### src/rtl/fetch_seq_pkg.sv
// fetch_seq_pkg: shared definitions for the accumulator CPU fetch/sequencing
// unit. It holds the FSM state encoding, the opcode constants shared with the
// decoder, and the opcode legality function used by op_legal.
package fetch_seq_pkg;

  typedef enum logic [2:0] {
    ST_IDLE  = 3'd0,
    ST_FETCH = 3'd1,
    ST_EXEC  = 3'd2,
    ST_HALT  = 3'd3,
    ST_FAULT = 3'd4
  } state_t;

  // Opcodes with special meaning to the sequencer or decoder.
  localparam logic [5:0] OP_HALT = 6'b111111;
  localparam logic [5:0] OP_JMP  = 6'b110000;
  localparam logic [5:0] OP_BN   = 6'b110001;
  localparam logic [5:0] OP_BZ   = 6'b110010;
  localparam logic [5:0] OP_JACC = 6'b101100;
  localparam logic [5:0] OP_IN   = 6'b101000;
  localparam logic [5:0] OP_OUT  = 6'b101001;

  // Every opcode with a clear MSB (000000..011111) is an ALU/load/store
  // form; above that only a handful of control and I/O opcodes exist.
  function automatic logic is_legal_op(input logic [5:0] opcode);
    return (opcode[5] == 1'b0) ||
           (opcode inside {OP_IN, OP_OUT, OP_JACC, OP_JMP, OP_BN, OP_BZ, OP_HALT});
  endfunction

endpackage

### src/rtl/fetch_seq_op_legal.sv
// op_legal: combinational legality check of a 6-bit opcode.
// Ports:
//   opcode  in  6  opcode to classify
//   legal   out 1  1 when opcode is defined in the instruction set
module op_legal
  import fetch_seq_pkg::*;
(
  input  logic [5:0] opcode,
  output logic       legal
);

  assign legal = is_legal_op(opcode);

endmodule

### src/rtl/fetch_seq.sv
// fetch_seq: instruction fetch and sequencing unit of the accumulator CPU.
// Fetches 16-bit words over a req/ack handshake, splits them into opcode and
// constant, presents them to the datapath with exec_valid/exec_done, then
// advances the PC (sequential or branch). Owns halt, illegal-opcode and
// fetch-timeout handling.
// Ports:
//   clk, rst_n                 clock, asynchronous active-low reset
//   run                        start fetching from IDLE
//   imem_req/addr/ack/rdata    instruction memory handshake
//   op, c_const, exec_valid    current instruction to decoder/datapath
//   exec_done, br_taken, br_target  retirement and branch result
//   pc                         current program counter
//   halted, illegal_op, fault  status (illegal_op and fault are sticky)
module fetch_seq
  import fetch_seq_pkg::*;
#(
  parameter int              AW       = 10,
  parameter logic [AW-1:0]   RESET_PC = '0,
  parameter int              TMO_CYC  = 255
) (
  input  logic          clk,
  input  logic          rst_n,
  input  logic          run,
  output logic          imem_req,
  output logic [AW-1:0] imem_addr,
  input  logic          imem_ack,
  input  logic [15:0]   imem_rdata,
  output logic [5:0]    op,
  output logic [9:0]    c_const,
  output logic          exec_valid,
  input  logic          exec_done,
  input  logic          br_taken,
  input  logic [AW-1:0] br_target,
  output logic [AW-1:0] pc,
  output logic          halted,
  output logic          illegal_op,
  output logic          fault
);

  // The counter only has to hold 0..TMO_CYC-1: it holds the number of FETCH
  // cycles already completed, so reaching TMO_CYC-1 without an ack means the
  // current cycle is the last one allowed.
  localparam int            TW       = (TMO_CYC > 1) ? $clog2(TMO_CYC) : 1;
  localparam bit            TMO_EN   = (TMO_CYC > 0);
  localparam logic [TW-1:0] TMO_LAST = TW'((TMO_CYC > 0) ? TMO_CYC - 1 : 0);

  state_t        state;
  logic [TW-1:0] tmo_cnt;
  logic          op_ok;

  op_legal u_op_legal (
    .opcode (op),
    .legal  (op_ok)
  );

  assign imem_addr = pc;

  // NOTE: all state and registered outputs live in one clocked block and are
  // updated with non-blocking assignments, so every branch reads the values
  // from before the edge and no ordering between assignments matters.
  always_ff @(posedge clk or negedge rst_n) begin
    if (!rst_n) begin
      state      <= ST_IDLE;
      pc         <= RESET_PC;
      op         <= OP_HALT;
      c_const    <= '0;
      tmo_cnt    <= '0;
      imem_req   <= 1'b0;
      exec_valid <= 1'b0;
      halted     <= 1'b0;
      illegal_op <= 1'b0;
      fault      <= 1'b0;
    end else begin
      unique case (state)
        ST_IDLE: begin
          if (run) begin
            state    <= ST_FETCH;
            imem_req <= 1'b1;
            tmo_cnt  <= '0;
          end
        end

        ST_FETCH: begin
          // An ack in the last allowed cycle wins over the timeout.
          if (imem_ack) begin
            op         <= imem_rdata[15:10];
            c_const    <= imem_rdata[9:0];
            imem_req   <= 1'b0;
            exec_valid <= 1'b1;
            state      <= ST_EXEC;
          end else if (TMO_EN && (tmo_cnt == TMO_LAST)) begin
            imem_req <= 1'b0;
            fault    <= 1'b1;
            halted   <= 1'b1;
            state    <= ST_FAULT;
          end else begin
            tmo_cnt <= tmo_cnt + TW'(1);
          end
        end

        ST_EXEC: begin
          if (exec_done) begin
            exec_valid <= 1'b0;
            if (op == OP_HALT) begin
              halted <= 1'b1;
              state  <= ST_HALT;
            end else begin
              // Undefined opcodes retire as NOPs; only the flag records them.
              if (!op_ok) illegal_op <= 1'b1;
              pc       <= br_taken ? br_target : pc + AW'(1);
              imem_req <= 1'b1;
              tmo_cnt  <= '0;
              state    <= ST_FETCH;
            end
          end
        end

        ST_HALT, ST_FAULT: begin
          // Terminal until reset.
        end

        default: state <= ST_IDLE;
      endcase
    end
  end

endmodule

### config.mk
export PLATFORM = ihp-sg13g2
export DESIGN_NAME = fetch_seq
export DESIGN_NICKNAME = d
export VERILOG_FILES = /design/src/rtl/fetch_seq_pkg.sv /design/src/rtl/fetch_seq_op_legal.sv /design/src/rtl/fetch_seq.sv
export SDC_FILE = /design/constraint.sdc
export NUM_CORES = 1
export LEC_CHECK = 0
export BUFFER_PORTS_ARGS = -buffer_cell sg13g2_buf_4
export CORE_MARGIN = 18
export CORE_UTILIZATION = 48
export CTS_CLUSTER_DIAMETER = 60
export CTS_CLUSTER_SIZE = 6
export DETAILED_ROUTE_END_ITERATION = 6
export GPL_ROUTABILITY_DRIVEN = 0
export PLACE_DENSITY = 0.76
export SLEW_MARGIN = 20
export SYNTH_ARGS = -nofsm -noshare
export SYNTH_HDL_FRONTEND = slang
export SYNTH_SLANG_ARGS = --single-unit
### constraint.sdc
create_clock -name clk -period 2.2 [get_ports clk]
set_clock_uncertainty 0.05 [all_clocks]
set_input_delay 0.44 -clock clk [delete_from_list [all_inputs] [get_ports clk]]
set_output_delay 0.44 -clock clk [all_outputs]
set_load 0.05 [all_outputs]
Word level (Yosys, flattened, before mapping)
Cells that the tools add are included.
{"block": "op_classes", "n_mux": 27, "reduce_logical": 15, "bitwise_logic": 5, "eq_ne": 21, "addsub": 2}
{"op": "6-bit == test (second input constant)", "n": 7}
{"op": "8-bit two-way mux", "n": 5}
{"op": "8-bit one-hot mux with 3 select lines", "n": 1}
{"op": "2-bit inequality test (second input constant)", "n": 8}
{"op": "3-bit two-way mux", "n": 4}
{"op": "3-bit one-hot mux with 4 select lines", "n": 1}
{"op": "1-bit two-way mux", "n": 11}
{"op": "10-bit by 1-bit adder with 10-bit output (second input constant)", "n": 1}
{"op": "10-bit two-way mux", "n": 1}
{"op": "5-bit AND reduction", "n": 2}
{"op": "3-bit AND reduction", "n": 3}
{"op": "8-bit by 1-bit adder with 8-bit output (second input constant)", "n": 1}
{"op": "8-bit == test (second input constant)", "n": 1}
{"op": "4-bit AND reduction", "n": 2}
{"op": "7-bit nonzero test", "n": 1}
{"op": "3-bit by 2-bit == test with 1-bit output (second input constant)", "n": 2}
{"op": "6-bit AND reduction", "n": 1}
{"op": "1-bit NOT", "n": 5}
{"op": "1-bit one-hot mux with 2 select lines", "n": 2}
{"op": "3-bit by 1-bit == test with 1-bit output (second input constant)", "n": 1}
{"op": "3-bit == test (second input constant)", "n": 1}
{"op": "3-bit zero test", "n": 1}
{"op": "3-bit inequality test (second input constant)", "n": 1}
{"op": "1-bit one-hot mux with 3 select lines", "n": 1}
{"op": "other kinds (6)", "n": 6}
{"block": "word_totals", "register_bits": 42, "out_inout_bits": 41}

Logic depth before layout (Yosys ltp)
Gate-level depths: netlist of the first run.
{"block": "logic_depth", "word_depth": 5, "ltp_mapped": 7, "mapped_depth_nobuf": 5}

By module
A second synthesis of the first run with hierarchy kept.
{"block": "hier_totals", "hier_cells": 277, "area_unflattened_um2": 4359.6}
{"module": "fetch_seq", "area_per_inst_um2": 4268.9, "cells_per_inst": 267, "n_inst": 1}
{"module": "op_legal", "area_per_inst_um2": 90.7, "cells_per_inst": 10, "n_inst": 1}

Least setup slack after synthesis of the first run
No wires, ideal clock.
{"block": "synth_path", "path_type": "in2reg", "from": "input exec_done", "to": "register tmo_cnt[7]", "cell_stages": 6, "setup_slack_ps": 845, "setup_ps": 122, "required_ps": 2028, "arrival_time_ps": 1183, "n_path_buf": 1, "cell_sequence": "nand3b_1 a21oi_1 o21ai_1 buf_2 nor3_1 mux2_1"}
{"block": "synth_between", "elab_chain_cells": 2}
{"element": "from (decl)", "line_no": "fetch_seq.sv:31", "rtl": "input logic exec_done,"}
{"element": "2-bit inequality test (no line)"}
{"element": "6-bit AND reduction (no line)"}
{"element": "to (signal assigned)", "line_no": "fetch_seq.sv:97", "rtl": "tmo_cnt <= tmo_cnt + TW'(1);"}
{"element": "to (decl)", "line_no": "fetch_seq.sv:48", "rtl": "logic [TW-1:0] tmo_cnt;"}
Every way passes these cells.
A chain may end at the register's enable or synchronous reset.

Worst setup path after layout of the first run
{"block": "layout_path", "from": "register state[1]", "to": "register tmo_cnt[4]"}
{"block": "layout_between", "elab_chain_cells": 3, "elab_cells_between_ends": 11, "classes_between": "7 x eq/ne; 1 x mux; 3 x reduce/logical"}
{"element": "from (decl)", "line_no": "fetch_seq.sv:47", "rtl": "state_t state;"}
{"element": "from (signal assigned)", "line_no": "fetch_seq.sv:63", "rtl": "state <= ST_IDLE;"}
{"element": "from (signal assigned)", "line_no": "fetch_seq.sv:77", "rtl": "state <= ST_FETCH;"}
{"element": "from (signal assigned)", "line_no": "fetch_seq.sv:90", "rtl": "state <= ST_EXEC;"}
{"element": "3-bit by 1-bit == test with 1-bit output, or another cell as far along", "line_no": "fetch_seq.sv:74", "rtl": "unique case (state)"}
{"element": "2-bit inequality test (no line) / 3-bit nonzero test (equally long branches)"}
{"element": "6-bit AND reduction (no line)"}
Parallel ways exist; a longest one is shown, timed or not.

==> results of run 1 <==
area by class of cell:
type	instances	area share, %
sequential	42	40.2
multi-input combinational	161	31.8
timing repair buffer	89	22.8
clock buffer	9	2.55
inverter	18	1.91
clock inverter	6	0.638
per-layer routing:
layer / vias up / wire [um] / global-route usage [%]
Metal1: 1021 / - / -
Metal5: - / 0 / 0
Metal4: 0 / 45 / 0
Metal3: 18 / 3400 / 10.6
Metal2: 846 / 4320 / 18.6
worst max-delay path by stage:
stage / start / endpoint / slack, ps / depth (start not counted)
2_1_floorplan: exec_done / tmo_cnt[7] / 850 / 6
3_3_place_gp: exec_done / tmo_cnt[4] / 550 / 7
3_5_place_dp: exec_done / tmo_cnt[4] / 500 / 7
4_1_cts: state[1] / tmo_cnt[4] / 630 / 7
5_1_grt: state[1] / tmo_cnt[4] / 460 / 7
6_report: state[1] / tmo_cnt[4] / 610 / 7
per-stage QoR:
step | cell area [sq um] | util (%) | worst slack (ps) | cells | hold WS [ps]
final | 5120 | 65.2 | 612 | 325 | 239
after CTS | 5120 | 65.2 | 627 | 325 | 245
after detailed placement | 4950 | 63.1 | 504 | 310 | 232
after global routing | 5120 | 65.2 | 455 | 325 | 257
after floorplan | 3940 | - | 845 | 241 | 222
after global placement | 4950 | 63.1 | 555 | 310 | 224
sequential cells by signal, summed over array words and instances, names as in the netlist:
register    count
illegal_op      1
tmo_cnt         8
imem_req        1
op              6
halted          1
exec_valid      1
fault           1
state           3
c_const        10
imem_addr      10
cell families (layout without fill, tap and decap cells):
| family | count (synthesis) | after routing | synth area share, % |
|---|---|---|---|
| DFF | 42 | 42 | 52.3 |
| muxes | 16 | 16 | 7.38 |
| AOI/OAI and AO/OA | 62 | 62 | 15.3 |
| and+or+nand+nor | 83 | 83 | 18.7 |
| buffers and inverters | 38 | 122 | 6.32 |
synthesized netlist by cell type:
master | number | area share (%)
buf_2 | 3 | 0.69
mux2_1 | 16 | 7.4
and4_2 | 1 | 0.41
nor3_1 | 8 | 1.8
or3_1 | 2 | 0.65
nor4_2 | 1 | 0.55
o21ai_1 | 33 | 7.6
a21oi_1 | 15 | 3.5
a21oi_2 | 1 | 0.37
buf_1 | 17 | 3.1
or4_1 | 1 | 0.37
nand2_1 | 19 | 3.5
nand2b_1 | 3 | 0.69
nand3_1 | 7 | 1.6
a221oi_1 | 1 | 0.37
nor4_1 | 3 | 0.83
dfrbpq_1 | 42 | 52
inv_1 | 18 | 2.5
nor2b_1 | 2 | 0.46
a21o_1 | 5 | 1.6
and3_1 | 1 | 0.32
nand4_1 | 3 | 0.83
a22oi_1 | 7 | 1.9
nand3b_1 | 1 | 0.32
and2_1 | 12 | 2.8
nor2_1 | 19 | 3.5
power by group through the flow:
stage	clock network (W)	registers, W	logic, W
2_1_floorplan	0	0.00177	0.000421
3_3_place_gp	0	0.00153	0.00111
3_5_place_dp	0	0.00153	0.00112
4_1_cts	0.000344	0.00152	0.00112
5_1_grt	0.000377	0.00155	0.00117
6_report	0.000334	0.00152	0.00110
worst max-delay path: stages (launching register included):
cell and delay [ps]:
dfrbpq_1 230, buf_1 160, nand3b_1 110, a21oi_1 180, o21ai_1 190, buf_1 170
nor4_1 190, mux2_1 190
==> impl_metrics.sql, run 1 <==
INSERT INTO impl_metrics (metric_group, metric, value, unit) VALUES
('run_status', 'run_status', 'complete, no violations', ''),
('power_and_ir_drop', 'power.share.combinational', '37.3', '%'),
('clock_network', 'tritoncts.num_buffers', '9', ''),
('power_and_ir_drop', 'internal_power', '0.00194', 'W'),
('timing', 'post-route-period-util', '72.2', '%'),
('setup_path', 'timing.critical_path.required', '2260', 'ps'),
('finish', 'final_common_cell', 'buf_4', ''),
('drt', 'drt_wl_total', '7770', 'um'),
('timing', 'finalSetupTns', '0', 'ps'),
('die', 'floorplan.core_area', '7850', 'sq um'),
('power_and_ir_drop', 'total_power', '0.00296', 'W'),
('job', 'maxCapViolCount', '0', ''),
('global_routing', 'via_count_of_the_first_global_routing_pass', '1956', ''),
('drt', 'drcViolationCount', '0', ''),
('setup_path', 'worst-r2r-setup-slack', '610', 'ps'),
('finish', 'syn_to_final_growth', '30.0', '%'),
('setup_path', 'critical_path.max_fanout', '7', ''),
('min_path', 'worst_hold_startpoint', 'fault', ''),
('power_and_ir_drop', 'sequential_fraction_of_design_power', '51.3', '%'),
('drt', 'routed_via_density', '5.80', ''),
('die', 'nWellTaps', '0', ''),
('clock_network', 'max-clock-path-buffers', '2', ''),
('synth', 'synth_sequential_area_ratio', '52.3', '%'),
('timing', 'final.min_clock_period', '1590', 'ps'),
('die', 'initial_core_util', '50.2', '%'),
('timing', 'transition_at_the_pin_with_the_smallest_max_transition_slack', '341', 'ps'),
('die', 'chipWidth', '127', 'um'),
('setup_path', 'crit_arrival', '1650', 'ps'),
('placed_design', 'place.detailed.hpwl', '6280', 'um'),
('power_and_ir_drop', 'power.density', '578', 'nW/um^2'),
('power_and_ir_drop', 'max-vdd-ir-drop', '6.03', 'mV'),
('min_path', 'hold_path_class', 'reg2reg', ''),
('drt', 'route.vias.total', '1885', ''),
('global_routing', 'antenna_found_initial', '0', ''),
('finish', 'number_of_antenna_cells_inserted', '0', ''),
('synth', 'netlist_instances', '241', ''),
('drt', 'drt.antenna.violating_nets', '0', ''),
('finish', 'finalNetCount', '353', ''),
('timing', 'drv_fanout', '0', ''),
('synth', 'synthesis.nets', '273', ''),
('min_path', 'timing.hold.worst_endpoint', 'fault', ''),
('clock_network', 'post_cts.resized_instances', '0', ''),
('clock_network', 'worstSkewPairLatency', '220', 'ps'),
('power_and_ir_drop', 'clock_power_share', '11.3', '%'),
('drt', 'drt_first_pass_iters', '4', ''),
('die', 'die_area', '16000', 'sq um'),
('finish', 'area_occupied_by_multi_input_gates', '1630', 'sq um'),
('timing', 'grt_setup_unrepaired', 'false', ''),
('finish', 'final_layout_size_suffix_gt1_share', '25.8', '%'),
('finish', 'mostFrequentLayoutCells', 'buf_4, dfrbpq_1, o21ai_1, inv_1', ''),
('die', 'die_y', '127', 'um'),
('drt', 'drt-initial-drc-count', '95', ''),
('finish', 'fill_cells', '399', ''),
('global_routing', 'grt_start_max_net_pins', '9', ''),
('placed_design', 'buffer_ports.inserted', '72', ''),
('synth', 'synth_area', '3940', 'sq um'),
('clock_network', 'cts.sinks', '42', ''),
('global_routing', 'globalRoute.totalOverflow', '0', ''),
('setup_path', 'timing.critical_path.from_type', 'flop', ''),
('setup_path', 'worst_r2r_path_depth', '7', ''),
('synth', 'yosys_warns', '1', ''),
('die', 'boundaryPins', '73', ''),
('drt', 'routed_wire_length_per_instance', '23.9', 'um'),
('clock_network', 'htree_num_levels', '3', ''),
('global_routing', 'first_pass_grt_wire_length', '12500', 'um'),
('timing', 'timing.final.hold_violations', '0', ''),
('timing', 'max_clock_freq', '0.630', 'GHz'),
('timing', 'max_slew_margin', '86.4', '%'),
('clock_network', 'clkTransAtPathRegs', '50', 'ps'),
('power_and_ir_drop', 'sw_frac_of_total', '34.2', '%'),
('power_and_ir_drop', 'p_sw', '0.00101', 'W');
Note: power is estimated with default switching activity, not from simulation.
==> inputs of run 2 (changes only) <==
==> constraint.sdc (replaced) <==
create_clock -name clk -period 1.5 [get_ports clk]
set_clock_uncertainty 0.05 [all_clocks]
set_input_delay 0.3 -clock clk [delete_from_list [all_inputs] [get_ports clk]]
set_output_delay 0.3 -clock clk [all_outputs]
set_load 0.05 [all_outputs]
==> impl_metrics.sql, run 2 (same netlist as run 1, synthesis figures left out) <==
INSERT INTO impl_metrics (metric_group, metric, value, unit) VALUES
('min_path', 'cell_depth_of_the_worst_min_delay_path', '2', ''),
('setup_path', 'critical_path.max_fanout', '6', ''),
('die', 'die_area', '16000', 'sq um'),
('setup_path', 'cp_common_cell', 'a21oi_1', ''),
('global_routing', 'antenna_found_initial', '0', ''),
('min_path', 'worst_hold_startpoint', 'imem_rdata[10]', ''),
('timing', 'grt_setup_unrepaired', 'false', ''),
('clock_network', 'worstSkewPairLatency', '230', 'ps'),
('clock_network', 'post_cts.resized_instances', '0', ''),
('placed_design', 'place.detailed.hpwl', '6520', 'um'),
('clock_network', 'tritoncts.num_buffers', '9', ''),
('drt', 'route.vias.total', '1931', ''),
('timing', 'max_clock_freq', '0.792', 'GHz'),
('timing', 'post-route-period-util', '84.2', '%'),
('timing', 'max_slew_margin', '90.6', '%'),
('finish', 'finalNetCount', '361', ''),
('power_and_ir_drop', 'max-vdd-ir-drop', '6.80', 'mV'),
('setup_path', 'critical_path.slowest_cell', 'dfrbpq_1', ''),
('global_routing', 'first_pass_grt_wire_length', '12900', 'um'),
('clock_network', 'htree_num_levels', '3', ''),
('setup_path', 'worstReg2RegStart', 'op[2]', ''),
('power_and_ir_drop', 'power.static_leakage', '204', 'nW'),
('global_routing', 'grt_start_max_net_pins', '9', ''),
('finish', 'syn_to_final_growth', '32.0', '%'),
('finish', 'fin_area', '5200', 'sq um'),
('drt', 'drt_wl_total', '8090', 'um'),
('setup_path', 'worst_r2r_path_depth', '6', ''),
('clock_network', 'max-clock-path-buffers', '2', ''),
('die', 'floorplan.core_area', '7850', 'sq um'),
('finish', 'number_of_antenna_cells_inserted', '0', ''),
('min_path', 'hold_path_class', 'in2reg', ''),
('setup_path', 'crit_chain', 'nor4_2, a21oi_1, buf_1, a21oi_1, and2_1, mux2_1', ''),
('job', 'maxCapViolCount', '0', ''),
('timing', 'setup_viol', '0', ''),
('drt', 'drt-initial-drc-count', '99', ''),
('finish', 'final_layout_size_suffix_gt1_share', '26.4', '%'),
('drt', 'drcViolationCount', '0', ''),
('setup_path', 'timing.critical_path.from_type', 'flop', ''),
('drt', 'routed_via_density', '5.80', ''),
('finish', 'area_occupied_by_multi_input_gates', '1630', 'sq um'),
('setup_path', 'crit_arrival', '1330', 'ps'),
('finish', 'seq_area', '2060', 'sq um'),
('clock_network', 'cts_tree', 'built', ''),
('finish', 'mostFrequentLayoutCells', 'buf_4, dfrbpq_1, o21ai_1, inv_1, buf_1', ''),
('timing', 'transition_at_the_pin_with_the_smallest_max_transition_slack', '236', 'ps'),
('drt', 'drt_first_pass_iters', '4', ''),
('global_routing', 'globalRoute.totalOverflow', '0', ''),
('finish', 'final_common_cell', 'buf_4', ''),
('setup_path', 'worst-r2r-setup-slack', '240', 'ps'),
('placed_design', 'place_area', '5030', 'sq um'),
('power_and_ir_drop', 'total_power', '0.00436', 'W'),
('timing', 'drv_slew', '0', ''),
('clock_network', 'number_of_hold_repair_buffers_added_at_the_cts_stage', '0', ''),
('die', 'number_of_rows_created_at_floorplan', '23', ''),
('die', 'die_y', '127', 'um'),
('die', 'initial_core_util', '50.2', '%'),
('setup_path', 'worstSetupEndpointType', 'flop', ''),
('setup_path', 'number_of_buffers_and_inverters_on_the_critical_path', '1', ''),
('clock_network', 'buffer_count_from_post_cts_setup_fixing', '0', ''),
('run_status', 'run_status', 'complete, no violations', ''),
('setup_path', 'crit_path_category', 'reg2reg', ''),
('timing', 'final.min_clock_period', '1260', 'ps'),
('global_routing', 'grt_usage', '7.32', '%'),
('setup_path', 'critPathTopFamily', 'compound AO/OA/AOI/OAI gates', ''),
('min_path', 'timing.hold.worst_endpoint', 'op[0]', ''),
('clock_network', 'cts.sinks', '42', ''),
('global_routing', 'via_count_of_the_first_global_routing_pass', '1973', ''),
('timing', 'worst_hold_slack', '169', 'ps'),
('setup_path', 'timing.critical_path.required', '1560', 'ps'),
('clock_network', 'clock_root_buffer', 'buf_4', ''),
('die', 'chipWidth', '127', 'um'),
('placed_design', 'buffer_ports.inserted', '72', ''),
('drt', 'drt.antenna.violating_nets', '0', ''),
('die', 'boundaryPins', '73', ''),
('timing', 'finalSetupTns', '0', 'ps'),
('timing', 'timing.final.hold_violations', '0', ''),
('setup_path', 'r2r-end', 'tmo_cnt[5]', ''),
('clock_network', 'clkTransAtPathRegs', '50', 'ps'),
('setup_path', 'worst_path_largest_cell_delay', '210', 'ps'),
('timing', 'drv_fanout', '0', ''),
('die', 'nWellTaps', '0', ''),
('power_and_ir_drop', 'power.density', '839', 'nW/um^2'),
('drt', 'routed_wire_length_per_instance', '24.3', 'um'),
('finish', 'fill_cells', '393', '');
[run 2: metrics by stage]
step / util [%] / instances / setup WS (ps)
global placement: 64.2 / 318 / 163
global route: 66.2 / 333 / 96.7
floorplan: - / 241 / 172
detailed placement: 64.2 / 318 / 128
CTS: 66.2 / 333 / 214
finish: 66.2 / 333 / 237
[run 2: layer usage]
| layer | wire (um) | track usage, % | vias up |
|---|---|---|---|
| Metal3 | 3370 | 10.3 | 30 |
| Metal1 | - | - | 1044 |
| Metal5 | 0 | 0 | - |
| Metal4 | 155 | 0 | 0 |
| Metal2 | 4560 | 20.2 | 857 |
[run 2: final cells by class]
cell class	count	share of cell area [%]
flip-flops and latches	42	39.6
inverters	18	1.89
multi-input cells	161	31.4
clock inverters	6	0.628
repair buffers	97	24.0
clock buffers	9	2.51
[run 2: worst max path at each step]
stage                 startpoint            to  depth (start not counted)
CTS                        op[2]    tmo_cnt[5]                          6
global route               op[2]    tmo_cnt[5]                          6
finish                     op[2]    tmo_cnt[5]                          6
global placement       exec_done    tmo_cnt[7]                          7
detailed placement     exec_done  imem_addr[4]                          8
floorplan           imem_addr[0]  imem_addr[9]                          5
[run 2: power by group]
group / switching (W) / internal [W] / total [W]
clock network: 0.000262 / 0.000233 / 0.000495
logic: 0.00103 / 0.000624 / 0.00165
registers: 0.000206 / 0.00200 / 0.00221
total: 0.00150 / 0.00286 / 0.00436
